`src/rtl/serial_receiver.sv`:
```
// -----------------------------------------------------------------------------
// serial_receiver
//   Receiving end of the one-wire serial link. The line idles low. A frame is
//   one start bit (1) followed by DATA_W data bits, MSB first, one bit per clk.
//   The sender drives on negedge, so every posedge samples mid-bit. The
//   rebuilt word is presented with a one-cycle valid pulse. A line held high
//   for too long after a frame raises line_err until the line returns low.
//
// Parameters
//   DATA_W        payload bits per frame (start bit excluded)
//   GAP_TIMEOUT   high samples tolerated in GAP before line_err is raised
//
// Ports
//   clk             in   1       single clock, sin sampled on posedge
//   rst             in   1       asynchronous, active-high reset
//   sin             in   1       serial input, same clock domain as sender
//   out_data        out  DATA_W  last completed word, MSB = first data bit
//   out_data_valid  out  1       one-cycle pulse when out_data is updated
//   busy            out  1       high while a frame is being received
//   line_err        out  1       sin stuck high in GAP; cleared on next low
// -----------------------------------------------------------------------------
module serial_receiver #(
    parameter int DATA_W      = 40,
    parameter int GAP_TIMEOUT = 64
) (
    input  logic              clk,
    input  logic              rst,
    input  logic              sin,
    output logic [DATA_W-1:0] out_data,
    output logic              out_data_valid,
    output logic              busy,
    output logic              line_err
);

    localparam int CNT_W = $clog2(DATA_W);
    localparam int GAP_W = $clog2(GAP_TIMEOUT + 1);

    typedef enum logic [1:0] {
        IDLE = 2'd0,
        RECV = 2'd1,
        GAP  = 2'd2
    } state_t;

    state_t            r_state;
    state_t            w_next_state;
    logic [CNT_W-1:0]  r_cnt;
    logic [GAP_W-1:0]  r_gap_cnt;
    logic [DATA_W-1:0] r_shreg;
    logic [DATA_W-1:0] r_out_data;
    logic              r_valid;
    logic              r_busy;
    logic              r_line_err;

    logic              w_last_bit;
    logic [DATA_W-1:0] w_word;

    // The word including the bit being sampled right now; on the final data
    // bit this is the complete frame.
    assign w_word     = {r_shreg[DATA_W-2:0], sin};
    assign w_last_bit = (r_state == RECV) && (r_cnt == CNT_W'(DATA_W - 1));

    // NOTE: sequential state uses non-blocking (<=) so every register samples
    // the pre-edge values of the others, independent of statement order.
    always_ff @(posedge clk or posedge rst) begin
        if (rst) begin
            r_state <= IDLE;
        end else begin
            r_state <= w_next_state;
        end
    end

    // NOTE: next state gets a default before the case so no path leaves it
    // unassigned, which would otherwise infer a latch.
    always_comb begin
        w_next_state = r_state;
        case (r_state)
            IDLE:    if (sin) w_next_state = RECV;
            RECV:    if (w_last_bit) w_next_state = GAP;
            // A high sample here is never a start bit: at least one low bit
            // must separate frames.
            GAP:     if (!sin) w_next_state = IDLE;
            default: w_next_state = IDLE;
        endcase
    end

    always_ff @(posedge clk or posedge rst) begin
        if (rst) begin
            r_cnt      <= '0;
            r_gap_cnt  <= '0;
            r_shreg    <= '0;
            r_out_data <= '0;
            r_valid    <= 1'b0;
            r_busy     <= 1'b0;
            r_line_err <= 1'b0;
        end else begin
            r_valid <= 1'b0;
            r_busy  <= (w_next_state == RECV);
            case (r_state)
                IDLE: begin
                    // The start sample itself is not stored.
                    if (sin) begin
                        r_cnt <= '0;
                    end
                end
                RECV: begin
                    r_shreg <= w_word;
                    r_cnt   <= r_cnt + CNT_W'(1);
                    if (w_last_bit) begin
                        r_out_data <= w_word;
                        r_valid    <= 1'b1;
                        r_gap_cnt  <= '0;
                    end
                end
                GAP: begin
                    if (!sin) begin
                        r_line_err <= 1'b0;
                    end else if (r_gap_cnt != GAP_W'(GAP_TIMEOUT)) begin
                        // Counter saturates at GAP_TIMEOUT; the error is raised
                        // on the same edge the count reaches it.
                        r_gap_cnt <= r_gap_cnt + GAP_W'(1);
                        if (r_gap_cnt == GAP_W'(GAP_TIMEOUT - 1)) begin
                            r_line_err <= 1'b1;
                        end
                    end
                end
                default: ;
            endcase
        end
    end

    assign out_data       = r_out_data;
    assign out_data_valid = r_valid;
    assign busy           = r_busy;
    assign line_err       = r_line_err;

endmodule

```
`config.mk`:
```
export PLATFORM = ihp-sg13g2
export DESIGN_NAME = serial_receiver
export DESIGN_NICKNAME = d
export VERILOG_FILES = /design/src/rtl/serial_receiver.sv
export SDC_FILE = /design/constraint.sdc
export NUM_CORES = 1
export LEC_CHECK = 0
export BUFFER_PORTS_ARGS = -buffer_cell sg13g2_buf_2
export CAP_MARGIN = 20
export CELL_PAD_IN_SITES_DETAIL_PLACEMENT = 1
export CELL_PAD_IN_SITES_GLOBAL_PLACEMENT = 1
export CORE_UTILIZATION = 49
export DETAILED_ROUTE_END_ITERATION = 10
export PLACE_DENSITY_LB_ADDON = 0.1
export SLEW_MARGIN = 20
export SYNTH_ARGS = -nofsm -noshare
export SYNTH_HDL_FRONTEND = slang
export SYNTH_SLANG_ARGS = --single-unit
```
`constraint.sdc`:
```
create_clock -name clk -period 2.6 [get_ports clk]
set_clock_uncertainty 0.15 [all_clocks]
set_input_delay 0.26 -clock clk [delete_from_list [all_inputs] [get_ports clk]]
set_output_delay 0.26 -clock clk [all_outputs]
set_load 0.05 [all_outputs]
```
`ihp-sg13g2_excerpts/config.mk`:
```
# Excerpt of ihp-sg13g2/config.mk
# A value set with ?= is a default, which the design's own settings replace.
export DONT_USE_CELLS += \
sg13g2_lgcp_1 \
sg13g2_sighold \
sg13g2_slgcp_1 \
sg13g2_dfrbp_2
export CORE_MARGIN ?= 17.5
export PLACE_DENSITY ?= 0.65
export MIN_ROUTING_LAYER    ?= Metal2
export MAX_ROUTING_LAYER    ?= Metal5
```
`ihp-sg13g2_excerpts/tech.lef`:
```
# Excerpt of ihp-sg13g2/lef/sg13g2_tech.lef
LAYER Metal1
  TYPE ROUTING ;
  DIRECTION HORIZONTAL ;
  PITCH 0.42 ;
  WIDTH 0.16 ;
END Metal1
LAYER Metal2
  TYPE ROUTING ;
  DIRECTION VERTICAL ;
  PITCH 0.48 ;
  WIDTH 0.20 ;
END Metal2
LAYER Metal3
  TYPE ROUTING ;
  DIRECTION HORIZONTAL ;
  PITCH 0.42 ;
  WIDTH 0.20 ;
END Metal3
LAYER Metal4
  TYPE ROUTING ;
  DIRECTION VERTICAL ;
  PITCH 0.48 ;
  WIDTH 0.20 ;
END Metal4
LAYER Metal5
  TYPE ROUTING ;
  DIRECTION HORIZONTAL ;
  PITCH 0.42 ;
  WIDTH 0.20 ;
END Metal5
# Excerpt of ihp-sg13g2/lef/sg13g2_stdcell.lef
SITE CoreSite
  CLASS CORE ;
  SIZE 0.48 BY 3.78 ;
END CoreSite
```
`ihp-sg13g2_excerpts/setRC.tcl`:
```
# Excerpt of ihp-sg13g2/setRC.tcl
# kohm/um and pF/um, for estimates until the routed wires are extracted.
set_layer_rc -layer Metal2 -resistance 2.53519E-03 -capacitance 1.69121E-04
set_layer_rc -layer Metal3 -resistance 1.54329E-03 -capacitance 1.82832E-04
set_layer_rc -layer Metal4 -resistance 6.31424E-04 -capacitance 1.66454E-04
set_layer_rc -layer Metal5 -resistance 6.84051E-04 -capacitance 8.57431E-05
set_wire_rc -signal -resistance 2.07259E-03 -capacitance 1.73072E-04
set_wire_rc -clock -resistance 2.48603E-03 -capacitance 1.44812E-04
```
`ihp-sg13g2_excerpts/cells.lib`:
```
/* An excerpt, not the whole library; the values are those that the flow read. Cells: for some kinds
   of gate, the type with the most instances after synthesis (run 1). Some cells of the worst setup
   path after layout (run 1) are included. Some of that path's arcs have their delay table, in full.
   Other cells, attributes and tables are omitted. */
/* ihp-sg13g2/lib/sg13g2_stdcell_typ_1p20V_25C.lib */
library (sg13g2_stdcell_typ_1p20V_25C) {
  delay_model : table_lookup;
  capacitive_load_unit (1,pf);
  leakage_power_unit : "1pW";
  time_unit : "1ns";
  voltage_unit : "1V";
  nom_temperature : 25;
  nom_voltage : 1.2;
  operating_conditions (sg13g2_stdcell_typ_1p20V_25C) {
    process : 1;
    temperature : 25;
    voltage : 1.2;
  }
  lu_table_template (TIMING_DELAY_7x7ds1) {
    variable_1 : input_net_transition;
    variable_2 : total_output_net_capacitance;
  }
  cell (sg13g2_buf_1) {
    area : 7.2576;
    pin (X) {
      direction : "output";
      function : "A";
      timing () {
        related_pin : "A";
        timing_sense : positive_unate;
        timing_type : combinational;
        cell_fall (TIMING_DELAY_7x7ds1) {
          index_1 ("0.0186, 0.0966, 0.174, 0.3294, 0.6408, 1.263, 2.5074");
          index_2 ("0.001, 0.0234, 0.039, 0.0648, 0.108, 0.18, 0.3");
          values ( \
            "0.0526983, 0.107891, 0.142774, 0.200168, 0.296146, 0.455843, 0.722237", \
            "0.0854813, 0.142136, 0.177085, 0.234525, 0.330515, 0.491617, 0.756459", \
            "0.105421, 0.163464, 0.198522, 0.256115, 0.352066, 0.511884, 0.778005", \
            "0.132725, 0.194589, 0.229552, 0.287209, 0.383192, 0.54323, 0.809102", \
            "0.16867, 0.237272, 0.27227, 0.32979, 0.425438, 0.585066, 0.851331", \
            "0.212305, 0.292907, 0.329177, 0.387075, 0.482603, 0.641712, 0.908017", \
            "0.262584, 0.362418, 0.402889, 0.463657, 0.559591, 0.719389, 0.985341" \
          );
        }
      }
    }
    pin (A) {
      direction : "input";
      capacitance : 0.00226339;
    }
  }
  cell (sg13g2_dfrbpq_1) {
    area : 48.9888;
    cell_leakage_power : 510.516;
    pin (Q) {
      direction : "output";
      function : "IQ";
    }
    pin (CLK) {
      direction : "input";
      capacitance : 0.00276968;
    }
    pin (D) {
      direction : "input";
      capacitance : 0.00141962;
    }
    pin (RESET_B) {
      direction : "input";
      capacitance : 0.00508666;
    }
    ff (IQ,IQN) {
      clear : "RESET_B'";
      clocked_on : "CLK";
      next_state : "D";
    }
  }
  cell (sg13g2_mux2_1) {
    area : 18.144;
    cell_leakage_power : 246.339;
    pin (X) {
      direction : "output";
      function : "(!S*A0)+(S*A1)";
    }
    pin (A0) {
      direction : "input";
      capacitance : 0.00278055;
    }
    pin (A1) {
      direction : "input";
      capacitance : 0.00288461;
    }
    pin (S) {
      direction : "input";
      capacitance : 0.00505031;
    }
  }
  cell (sg13g2_nand2_1) {
    area : 7.2576;
    cell_leakage_power : 81.2456;
    pin (Y) {
      direction : "output";
      function : "!(A*B)";
    }
    pin (A) {
      direction : "input";
      capacitance : 0.00288593;
    }
    pin (B) {
      direction : "input";
      capacitance : 0.00297812;
    }
  }
  cell (sg13g2_nand3_1) {
    area : 9.072;
    pin (Y) {
      direction : "output";
      function : "!(A*B*C)";
      timing () {
        related_pin : "B";
        timing_sense : negative_unate;
        timing_type : combinational;
        cell_fall (TIMING_DELAY_7x7ds1) {
          index_1 ("0.0186, 0.0966, 0.174, 0.3294, 0.6408, 1.263, 2.5074");
          index_2 ("0.001, 0.0234, 0.039, 0.0648, 0.108, 0.18, 0.3");
          values ( \
            "0.0533148, 0.188643, 0.281644, 0.435409, 0.692412, 1.12095, 1.83511", \
            "0.0793009, 0.223065, 0.316535, 0.470481, 0.727995, 1.15692, 1.87092", \
            "0.0964369, 0.254611, 0.349713, 0.504202, 0.761771, 1.19054, 1.9057", \
            "0.119542, 0.308527, 0.411013, 0.569884, 0.82877, 1.25777, 1.97299", \
            "0.151558, 0.395689, 0.514605, 0.689952, 0.960926, 1.39386, 2.10871", \
            "0.19783, 0.52577, 0.675432, 0.886294, 1.19177, 1.65365, 2.38264", \
            "0.268195, 0.709684, 0.911292, 1.18024, 1.55747, 2.09096, 2.88425" \
          );
        }
      }
    }
    pin (A) {
      direction : "input";
      capacitance : 0.00287977;
    }
    pin (B) {
      direction : "input";
      capacitance : 0.00300949;
    }
    pin (C) {
      direction : "input";
      capacitance : 0.00297917;
    }
  }
}
```
Word level (Yosys, flattened, before mapping)

Index checks and enable logic that the tools add are counted.

Add/sub/neg operators: 2
$mul: 0
Div/mod/pow operators: 0
Order comparisons: 0
Eq/ne operators: 12
Shift operators: 0
Multiplexer cells: 15
Bitwise operators: 0
Reductions and logical operators: 8

Operators with widths:

| cell                                                                     | count |
|---|---|
| 7-bit 2-to-1 mux                                                         | 3 |
| 7-bit one-hot mux with 2 select lines                                    | 1 |
| 6-bit one-hot mux with 2 select lines                                    | 1 |
| 2-bit inequality test (second input constant)                            | 4 |
| 7-bit by 1-bit adder with 7-bit output (second input constant)           | 1 |
| 7-bit by 6-bit equality test with 1-bit output (second input constant)   | 1 |
| 7-bit inequality test (second input constant)                            | 1 |
| 6-bit by 1-bit adder with 6-bit output (second input constant)           | 1 |
| 6-bit equality test (second input constant)                              | 1 |
| 2-bit 2-to-1 mux                                                         | 3 |
| 6-bit 2-to-1 mux                                                         | 1 |
| 2-bit one-hot mux with 3 select lines                                    | 1 |
| 1-bit 2-to-1 mux                                                         | 5 |
| 2-bit by 1-bit equality test with 1-bit output (second input constant)   | 2 |
| 2-bit by 1-bit inequality test with 1-bit output (second input constant) | 2 |
| 2-bit AND reduction                                                      | 2 |
| 4-bit AND reduction                                                      | 1 |
| 2-bit nonzero test                                                       | 2 |
| 3-bit AND reduction                                                      | 1 |
| 2-bit equality test (second input constant)                              | 1 |
| 2-bit zero test                                                          | 1 |
| 1-bit logical AND                                                        | 1 |

Flip-flop bits (word level): 97
Bits in latches: 0
Bits in writable memories: 0
ROM bits: 0
Bits of input ports: 3
Output and inout bits: 43
Memories: 0

Depth between registers and ports, before layout

Gate-level depths: netlist (run 1).

Word-level depth: 5
Mapped depth: 8

Worst setup path after synthesis (run 1)

No wires, ideal clock.

Kind: reg-to-reg
From: register r_state[0]
To: register r_gap_cnt[5]
Setup time: 119 ps
Arrival time: 1155 ps
Data required time: 2331 ps
Path slack: 1177 ps
Cell stages (with the launch flop): 8
Buffers on the path: 3
Clock period less this slack: 1423 ps
Path through: dfrbpq_1 -> buf_8 -> nand2b_1 -> buf_2 -> or4_1 -> buf_8 -> mux2_1 -> a21o_1

Word-level cells in the longest chain between the ends: 4

RTL lines:

| item                                           | RTL line | text |
|---|---|---|
| from (decl)                                    | 44       | `state_t r_state;` |
| from (signal assigned)                         | 68       | `r_state <= w_next_state;` |
| 2-bit by 1-bit equality test with 1-bit output | 60, 98   |  |
| 1-bit logical AND                              | 60       | `assign w_last_bit = (r_state == RECV) && (r_cnt == CNT_W'(DATA_W - 1));` |
| 2-bit inequality test (no line)                | -        |  |
| 4-bit AND reduction (no line)                  | -        |  |
| to (signal assigned)                           | 120      | `r_gap_cnt <= r_gap_cnt + GAP_W'(1);` |
| to (decl)                                      | 47       | `logic [GAP_W-1:0] r_gap_cnt;` |

Several ways; a longest one is shown, not always the timed one.
A chain may end at the register's enable or synchronous reset.

Final worst setup path (run 1)

From: register r_cnt[0]
To: register r_out_data[25], in the netlist out_data[25]

Word-level cells in the longest chain between the ends: 3

RTL lines:

| item                          | RTL line | text |
|---|---|---|
| from (decl)                   | 46       | `logic [CNT_W-1:0] r_cnt;` |
| from (signal assigned)        | 107      | `r_cnt <= r_cnt + CNT_W'(1);` |
| 6-bit equality test           | 60       |  |
| 1-bit logical AND             | 60       |  |
| 2-bit AND reduction (no line) | -        |  |
| to (signal assigned)          | 109      | `r_out_data <= w_word;` |
| to (decl)                     | 49       | `logic [DATA_W-1:0] r_out_data;` |

No other way between the ends.

Use of the excerpt's cells after synthesis (run 1)

Cells by type:

| cell type                     | count | area (µm²) |
|---|---|---|
| dfrbpq_1                      | 96    | 4702.9 |
| mux2_1                        | 78    | 1415.2 |
| nand2_1                       | 10    | 72.6 |
| nand3_1                       | 9     | 81.6 |
| buf_1                         | 6     | 43.5 |
| types not in the excerpt (20) | 73    | 890.7 |
| total                         | 272   | 7206.6 |

Slew, load and delay along the final worst setup path (run 1)

Loads are pin plus wire capacitance. Wire resistance can move a delay away from a plain table lookup.

Kind: reg-to-reg
Clock arrival at the launching flip-flop: 0.3322 ns

Arcs:

| cell type | arc      | edge in and out | wire delay to the input (ns) | slew at the input (ns) | fanout | load capacitance (pF) | arc delay (ns) | output arrival (ns) |
|---|---|---|---|---|---|---|---|---|
| dfrbpq_1  | CLK -> Q | rise -> rise    | 0.0000                       | 0.0341                 | 7      | 0.0280                | 0.2419         | 0.5741 |
| nand3_1   | B -> Y   | rise -> fall    | 0.0002                       | 0.1194                 | 5      | 0.0220                | 0.2226         | 0.7969 |
| or4_1     | B -> X   | fall -> fall    | 0.0002                       | 0.2041                 | 7      | 0.0436                | 0.3743         | 1.1714 |
| buf_1     | A -> X   | fall -> fall    | 0.0005                       | 0.1611                 | 7      | 0.0399                | 0.1968         | 1.3687 |
| buf_1     | A -> X   | fall -> fall    | 0.0002                       | 0.1292                 | 8      | 0.0462                | 0.2017         | 1.5706 |
| mux2_1    | S -> X   | fall -> rise    | 0.0004                       | 0.1481                 | 1      | 0.0022                | 0.1663         | 1.7374 |

Arrival time: 1.7374 ns
Data required time: 2.6677 ns
Path slack: 0.9303 ns

==> impl_metrics.toml, run 1 <==
[pwr]
peakVddDrop_v = 0.007174
p_per_area_nw_per_um2 = 618.5
p_leak_nw = 413.7

[critical_path]
reg2reg_depth = 5
crit_path_start_kind = "flop"
crit_required_ns = 2.67
cp_max_fo = 8
endpoint_kind = "flop"
crit_type = "flop to flop"
crit_arrival_ns = 1.74

[die]
die_h_um = 156.3
io_pins = 46
fp.dieW_um = 156.3
start_util = 0.5084
core_area_um2 = 14170
num_rows = 31
tap_cells = 0
dieArea_um2 = 24420

[timing]
hold_violations = 0
grt_setup_unrepaired = "no"
slew_violations = 0
post-route-period-util = 0.6422
relSlewSlack = 0.8191
fin_tns_setup_ns = 0
worstMarginPinSlew_ns = 0.4535
setup_viol_count_final = 0
max_freq_ghz = 0.5989
drv_fanout = 1
hold_ws_ns = 0.06285
fin_crit_ns = 1.670

[finish]
syn_to_final_growth_pct = 10.15
fill_cells = 818
finalNetCount = 355
layout-drive-gt1-share = 0.1914
diodes = 0
layout_common_cells = "dfrbpq_1 (96), mux2_1 (78), buf_2 (46), buf_1 (28), buf_8 (16)"
postLayoutCoreUtil = 0.5600
layout_commonest_cell = "dfrbpq_1"

[route]
ant_nets = 0
drc = 0
vias = 2215
vias_per_cell = 6.329
drt_iter0_drc = 123
wl_per_cell_um = 27.96
totalWireLength_mm = 9.785
dr.pass1.iters = 4

[placed_design]
dp_hpwl_mm = 7.224
gp_congestion = 0.4789
portBuffers = 45

[clock_network]
cts_root_buffer = "buf_4"
htreeDepth = 4
cts_resized = 0
ctsHoldBuffers = 0
clk_latency_ns = 0.34
clockBufferDepth = 2
cts_tree = "done"
cts_setup_buffers = 0
cts_sinks = 96
cts_buffers = 17
path_clk_slew_ns = 0.04

[synth]
ys_seq_elements = 96
ys_types = 25
synth_fp_nets = 275
synth_area_um2 = 7207
syn-instance-count = 272
ys_seq_area_frac = 0.6526
yosysWarnings = 1
syn_area_per_cell_um2 = 26.50

[run_status]
status = "complete, but fails checks"
violations = "fanout limit"

[global_routing]
grt_use_total = 0.05853
grt_pass1_vias = 2567
grt_overflow = 0
antenna_found_initial = 0
grt_pass1_wl_mm = 15.96
grt_max_degree = 17

[worst_hold_path]
min_delay_path_depth = 4
min_path_type = "input port to flop"

[flow_run]
drv_cap = 0
## critical path, stage by stage (launching register included)
cell and delay (ns):
dfrbpq_1 0.24, nand3_1 0.22, or4_1 0.37, buf_1 0.20, buf_1 0.20, mux2_1 0.17
## logic make-up after synthesis
logic type,after synthesis,synth area share
AOI/OAI and AO/OA,21,0.02918
DFF,96,0.6526
xor gates and xnor gates,2,0.004028
muxes,82,0.2075
buffers and inverters,23,0.04658
and+or+nand+nor,48,0.06017
## worst paths after layout
kind	startpoint	endpoint	slack, ns
worst max register to register	r_cnt[0]$_DFFE_PP0P_	out_data[25]$_DFFE_PP0P_	0.93
min in group asynchronous	rst	r_shreg[26]$_DFFE_PP0P_	0.08
worst min register to register	out_data[0]$_DFFE_PP0P_	out_data[0]$_DFFE_PP0P_	0.14
worst min-delay path	sin	r_gap_cnt[2]$_DFFE_PP0P_	0.06
max in group asynchronous	rst	r_cnt[4]$_DFFE_PP0P_	1.66
worst max-delay path	r_cnt[0]$_DFFE_PP0P_	out_data[25]$_DFFE_PP0P_	0.93
## synth_stat cells
library cell	number	area, um^2
dfrbpq_1	96	4703
nor4_1	2	21.77
nand2b_1	5	45.36
a21o_1	3	38.10
buf_16	4	181.4
and4_1	2	29.03
o21ai_1	8	72.58
or4_1	1	14.52
nand4_1	3	32.66
or3_1	1	12.70
nor3_1	5	45.36
and2_1	2	18.14
buf_2	1	9.072
mux2_2	4	79.83
buf_1	6	43.55
a21oi_1	5	45.36
nand3_1	9	81.65
buf_8	2	47.17
mux2_1	78	1415
nor2b_1	1	9.072
nor2_1	7	50.80
xor2_1	2	29.03
a22oi_1	5	54.24
inv_1	10	54.43
nand2_1	10	72.58
## per-stage QoR
step / total power [mW] / std cells / worst slack, ns / cell area (um^2)
after floorplan: 3.856 / 272 / 0.3272 / 7207
after global routing: 5.135 / 350 / 0.8197 / 7938
after global placement: 4.136 / 333 / 0.9903 / 7546
after CTS: 4.963 / 350 / 0.9366 / 7938
final: 4.910 / 350 / 0.9303 / 7938
after detailed placement: 4.154 / 333 / 0.9413 / 7546
## power breakdown
group          internal [mW]  switching [mW]  total (mW)
sequential              2.79           0.260        3.04
clock                  0.464           0.339       0.804
combinational          0.496           0.566        1.06
## state kept, by name, summed over array words and instances, names as in the netlist
name            flops
r_state             2
out_data           40
line_err            1
out_data_valid      1
r_cnt               6
r_shreg            39
r_gap_cnt           7
## metal layers
| layer | global-route usage | vias to the layer above | wire length, um |
|---|---|---|---|
| Metal1 | - | 1198 | - |
| Metal2 | 0.1365 | 1013 | 5118 |
| Metal3 | 0.1011 | 4 | 4649 |
| Metal4 | 0 | 0 | 17 |
| Metal5 | 0 | - | 0 |
## area by class of cell
cell class | instances | area (um^2) | share of cell area
Sequential cell | 96 | 4703 | 0.5925
Multi-Input combinational cell | 153 | 2168 | 0.2731
Timing Repair Buffer | 74 | 620.5 | 0.07817
Clock buffer | 17 | 391.9 | 0.04937
Inverter | 10 | 54.43 | 0.006857
Note: power is estimated with default switching activity, not from simulation.
==> run 2: changes to the inputs <==
--- a/config.mk
+++ b/config.mk
@@ -9,7 +9,7 @@
 export CAP_MARGIN = 20
 export CELL_PAD_IN_SITES_DETAIL_PLACEMENT = 1
 export CELL_PAD_IN_SITES_GLOBAL_PLACEMENT = 1
-export CORE_UTILIZATION = 49
+export CORE_UTILIZATION = 44
 export DETAILED_ROUTE_END_ITERATION = 10
 export PLACE_DENSITY_LB_ADDON = 0.1
 export SLEW_MARGIN = 20
==> constraint.sdc (replaced) <==
create_clock -name clk -period 1.5 [get_ports clk]
set_clock_uncertainty 0.15 [all_clocks]
set_input_delay 0.15 -clock clk [delete_from_list [all_inputs] [get_ports clk]]
set_output_delay 0.15 -clock clk [all_outputs]
set_load 0.05 [all_outputs]
==> run 2 against run 1 <==
- the flow still finishes with violations (fanout limit)
- register-to-register slack got worse by 0.78 ns
- sequential share of layout area fell by 1.2 points
- count of clock-buffer cells in the layout did not move
- sequential cell count did not move
- critical path depth fell by 1
- cell count rose by 4.3%
- critical path type unchanged
- critical endpoint is now r_shreg[22]$_DFFE_PP0P_
- largest cell class unchanged
==> impl_metrics.toml, run 2 (synthesis results as in run 1) <==
[critical_path]
cp_max_fo = 8
crit_slowest_cell = "dfrbpq_1"
path_cells = "nand2b_1 -> buf_1 -> buf_1 -> mux2_1"
critPathTopFamily = "buffers and inverters"
crit_path_start_kind = "flop"
crit_required_ns = 1.57
reg2reg_depth = 4
crit_arrival_ns = 1.41
max_stage_delay_ns = 0.27
r2r_end = "r_shreg[22]$_DFFE_PP0P_"
crit_type = "flop to flop"
cpMostUsedCell = "buf_1"
cp_num_buf_inv = 2
endpoint_kind = "flop"
reg2reg_from = "r_state[1]$_DFF_PP0_"
r2r_setup_slack_ns = 0.15

[die]
num_rows = 33
dieArea_um2 = 26560
io_pins = 46
start_util = 0.4525
core_area_um2 = 15930
tap_cells = 0
die_h_um = 163.0
fp.dieW_um = 163.0

[run_status]
status = "complete, but fails checks"
violations = "fanout limit"

[worst_hold_path]
hold_path.startpoint = "out_data[0]$_DFFE_PP0P_"
min_path_type = "flop to flop"
min_to = "out_data[0]$_DFFE_PP0P_"
min_delay_path_depth = 2

[pwr]
comb_power_share = 0.219
power_frac_seq = 0.618
p_switching_mw = 2.047
p_per_area_nw_per_um2 = 1056
p_leak_nw = 511.8
swShare = 0.2393
pwr-share-clk = 0.163
peakVddDrop_v = 0.009003
p_total_mw = 8.552
intPower_mw = 6.505

[timing]
post-route-period-util = 0.8976
fin_tns_setup_ns = 0
slew_violations = 0
fin_ws_ns = 0.1536
relSlewSlack = 0.8480
drv_fanout = 1
grt_setup_unrepaired = "no"
max_freq_ghz = 0.7427
fin_crit_ns = 1.346
worstMarginPinSlew_ns = 0.3812
hold_violations = 0
setup_viol_count_final = 0

[clock_network]
cts_resized = 0
cts_sinks = 96
clockBufferDepth = 2
htreeDepth = 4
cts_tree = "done"
clk_latency_ns = 0.33
cts_buffers = 17
path_clk_slew_ns = 0.04
cts_root_buffer = "buf_4"

[placed_design]
dp_cells = 346
gp_congestion = 0.4680
place_ws_ns = 0.1483
dp_hpwl_mm = 7.871
portBuffers = 45

[route]
wl_per_cell_um = 28.97
ant_nets = 0
vias_per_cell = 6.197
drc = 0
vias = 2262
drt_iter0_drc = 90
totalWireLength_mm = 10.58
dr.pass1.iters = 4

[global_routing]
grt_pass1_vias = 2556
antenna_found_initial = 0
grt_use_total = 0.05737
grt_pass1_wl_mm = 17.16
grt_overflow = 0
grt_max_degree = 17

[finish]
layout-drive-gt1-share = 0.2055
diodes = 0
layout_commonest_cell = "dfrbpq_1"
layout_common_cells = "dfrbpq_1 (96), mux2_1 (78), buf_2 (50), buf_1 (34), buf_8 (16)"
postLayoutCoreUtil = 0.5083
finalNonFillerCells = 365
syn_to_final_growth_pct = 12.34
largest_reg_flops = 40
fill_cells = 967
multi_input_area_um2 = 2168
regArea_um2 = 4703
finalNetCount = 370

[flow_run]
drv_cap = 0
## run 2: changes by cell type in the layout (fill, tap and decap cells not counted), sizes merged
cell         delta
buf            +13
dlygate4sd3     +2
## run 2: timing repair
item | 4_1_cts | 5_1_grt
hold endpoints to repair | 4 | 0
endpoints found under the setup margin | 0 | 0
setup buffers | 0 | 0
hold buffers | 2 | 0
## run 2: per-stage QoR
step	hold WS, ns	instance area [um^2]
5_1_grt	0.1649	8096
6_report	0.1390	8096
3_3_place_gp	0.1285	7671
2_1_floorplan	0.1218	7209
4_1_cts	0.1429	8096
3_5_place_dp	0.1357	7671
## run 2: final cells by class
cell class                 instances  share of cell area
multi-input combinational        153              0.2678
clock buffer                      17             0.04841
inverter                          10            0.006948
timing repair buffer              89             0.09592
sequential                        96              0.5809
## run 2: worst max-delay path by stage
stage / start / depth (start not counted) / end
after floorplan: r_state[0]$_DFF_PP0_ / 7 / r_gap_cnt[5]$_DFFE_PP0P_
after global placement: r_state[1]$_DFF_PP0_ / 5 / out_data[33]$_DFFE_PP0P_
after detailed placement: r_state[1]$_DFF_PP0_ / 4 / r_shreg[22]$_DFFE_PP0P_
after CTS: r_state[1]$_DFF_PP0_ / 4 / r_shreg[21]$_DFFE_PP0P_
after global routing: r_state[1]$_DFF_PP0_ / 5 / out_data[33]$_DFFE_PP0P_
final: r_state[1]$_DFF_PP0_ / 4 / r_shreg[22]$_DFFE_PP0P_
## run 2: power by group through the flow
| stage | clock (mW) | sequential (mW) | combinational, mW |
|---|---|---|---|
| floorplan | 0 | 5.75 | 0.922 |
| global placement | 0 | 5.34 | 1.85 |
| detailed placement | 0 | 5.35 | 1.90 |
| CTS | 1.44 | 5.32 | 1.90 |
| global route | 1.52 | 5.41 | 2.01 |
| finish | 1.39 | 5.29 | 1.87 |
## run 2: routing by layer
layer	wire length, um	track usage	up-vias
Metal4	49	0	0
Metal3	4620	0.09289	11
Metal2	5906	0.1417	1017
Metal5	0	0	-
Metal1	-	-	1234
## run 2: worst register-to-register path: stages (launching register included)
cell and delay, ns:
dfrbpq_1 0.27, nand2b_1 0.15, buf_1 0.19, buf_1 0.26
mux2_1 0.21
==> run 3: changes to the inputs <==
--- a/config.mk
+++ b/config.mk
@@ -9,7 +9,9 @@
 export CAP_MARGIN = 20
 export CELL_PAD_IN_SITES_DETAIL_PLACEMENT = 1
 export CELL_PAD_IN_SITES_GLOBAL_PLACEMENT = 1
-export CORE_UTILIZATION = 44
+export CORE_MARGIN = 30
+export CORE_UTILIZATION = 45
+export CTS_BUF_LIST = sg13g2_buf_2
 export DETAILED_ROUTE_END_ITERATION = 10
 export PLACE_DENSITY_LB_ADDON = 0.1
 export SLEW_MARGIN = 20
==> run 3 against run 2 <==
- the flow still finishes with violations (fanout limit)
- first-iteration DRC count is 46% lower
- non-clock buffer count is 1 higher
- core utilization is 0.91 points lower
- largest power group unchanged
- worst setup slack better by 0.017 ns
- die area is 31% higher
- cell count is 0.27% higher
- worst hold slack better by 0.015 ns
- largest cell class unchanged
- total power is 8.4% lower
==> impl_metrics.toml, run 3 (synthesis results as in run 1) <==
[run_status]
status = "complete, but fails checks"
violations = "fanout limit"

[clock_network]
cts_root_buffer = "buf_2"
cts_setup_buffers = 0
clockBufferDepth = 2
cts_resized = 0
cts_sinks = 96
cts_tree = "done"
htreeDepth = 4
path_clk_slew_ns = 0.08
clk_latency_ns = 0.34
cts_buffers = 17

[timing]
slew_violations = 0
fin_crit_ns = 1.329
setup_viol_count_final = 0
grt_setup_unrepaired = "no"
max_freq_ghz = 0.7522
post-route-period-util = 0.8863
drv_fanout = 1
worstMarginPinSlew_ns = 0.3519
hold_ws_ns = 0.1539
hold_violations = 0
fin_tns_setup_ns = 0
relSlewSlack = 0.8597

[finish]
layout_common_cells = "dfrbpq_1 (96), mux2_1 (78), buf_2 (65), buf_1 (37), nand2_1 (10)"
finalNetCount = 371
largest_reg_flops = 40
fill_cells = 963
diodes = 0
postLayoutCoreUtil = 0.4993
syn_to_final_growth_pct = 9.089
layout-drive-gt1-share = 0.1995
final_cell_area_um2 = 7862
layout_commonest_cell = "dfrbpq_1"

[critical_path]
reg2reg_depth = 4
endpoint_kind = "flop"
crit_required_ns = 1.58
crit_type = "flop to flop"
crit_arrival_ns = 1.41
crit_path_start_kind = "flop"
cp_max_fo = 8

[route]
vias_per_cell = 6.150
drt_iter0_drc = 49
wl_per_cell_um = 29.18
totalWireLength_mm = 10.68
dr.pass1.iters = 4
ant_nets = 0
vias = 2251
drc = 0

[die]
dieArea_um2 = 34800
fp.dieW_um = 186.6
io_pins = 46
die_h_um = 186.6
core_area_um2 = 15750
num_rows = 33
tap_cells = 0
start_util = 0.4577

[global_routing]
grt_use_total = 0.04349
grt_overflow = 0
grt_pass1_wl_mm = 16.92
antenna_found_initial = 0
grt_max_degree = 17
grt_pass1_vias = 2571

[flow_run]
drv_cap = 0

[pwr]
peakVddDrop_v = 0.01902
p_leak_nw = 510.2
p_per_area_nw_per_um2 = 996.4

[placed_design]
portBuffers = 45
gp_congestion = 0.4887
post_dp_cell_area_um2 = 7675
dp_hpwl_mm = 8.082

[worst_hold_path]
min_path_type = "flop to flop"
min_delay_path_depth = 2
==> run 3: changes by cell type in the layout (fill, tap and decap cells not counted) <==
cell	change
buf_1	+3
buf_4	-1
buf_2	+15
buf_8	-16
==> run 3: power by group <==
group	switching (mW)	internal, mW
Combinational	1.00	0.876
Sequential	0.448	4.79
Clock	0.494	0.221
==> run 3: repair_timing <==
action / CTS / global route
endpoints found under the hold margin: 5 / 0
endpoints found under the setup margin: 0 / 0
hold buffers: 2 / 0
==> run 3: worst paths after layout <==
path | start | to | slack, ns
max in group asynchronous | rst | out_data[12]$_DFFE_PP0P_ | 0.45
min reg2reg | out_data[0]$_DFFE_PP0P_ | out_data[0]$_DFFE_PP0P_ | 0.15
min | out_data[0]$_DFFE_PP0P_ | out_data[0]$_DFFE_PP0P_ | 0.15
max reg2reg | r_state[1]$_DFF_PP0_ | r_shreg[13]$_DFFE_PP0P_ | 0.17
min in group asynchronous | rst | out_data[38]$_DFFE_PP0P_ | 0.30
max | r_state[1]$_DFF_PP0_ | r_shreg[13]$_DFFE_PP0P_ | 0.17
==> run 3: critical path: stages (launching register included) <==
cell,delay [ns]
dfrbpq_1,0.27
nand2b_1,0.13
buf_1,0.20
buf_1,0.26
mux2_1,0.21
==> run 3: final cells by class <==
cell class | instances | area, um^2 | share of cell area
Timing Repair Buffer | 90 | 780.2 | 0.09924
Multi-Input combinational cell | 153 | 2168 | 0.2758
Clock buffer | 17 | 154.2 | 0.01962
Sequential cell | 96 | 4703 | 0.5982
Inverter | 10 | 56.25 | 0.007154
==> run 3: through the flow <==
stage | setup slack (ns) | power [mW] | instances
3_5_place_dp | 0.1797 | 7.255 | 347
2_1_floorplan | 0.07653 | 6.673 | 272
5_1_grt | 0.05624 | 8.210 | 366
4_1_cts | 0.1532 | 7.952 | 366
3_3_place_gp | 0.1968 | 7.219 | 347
6_report | 0.1706 | 7.834 | 366
==> run 3: layer usage <==
layer   GRT usage  vias up  routed length [um]
Metal5          0        -                   0
Metal4          0        0                  15
Metal3    0.07253        4                4846
Metal2     0.1048     1020                5819
Metal1          -     1227                   -
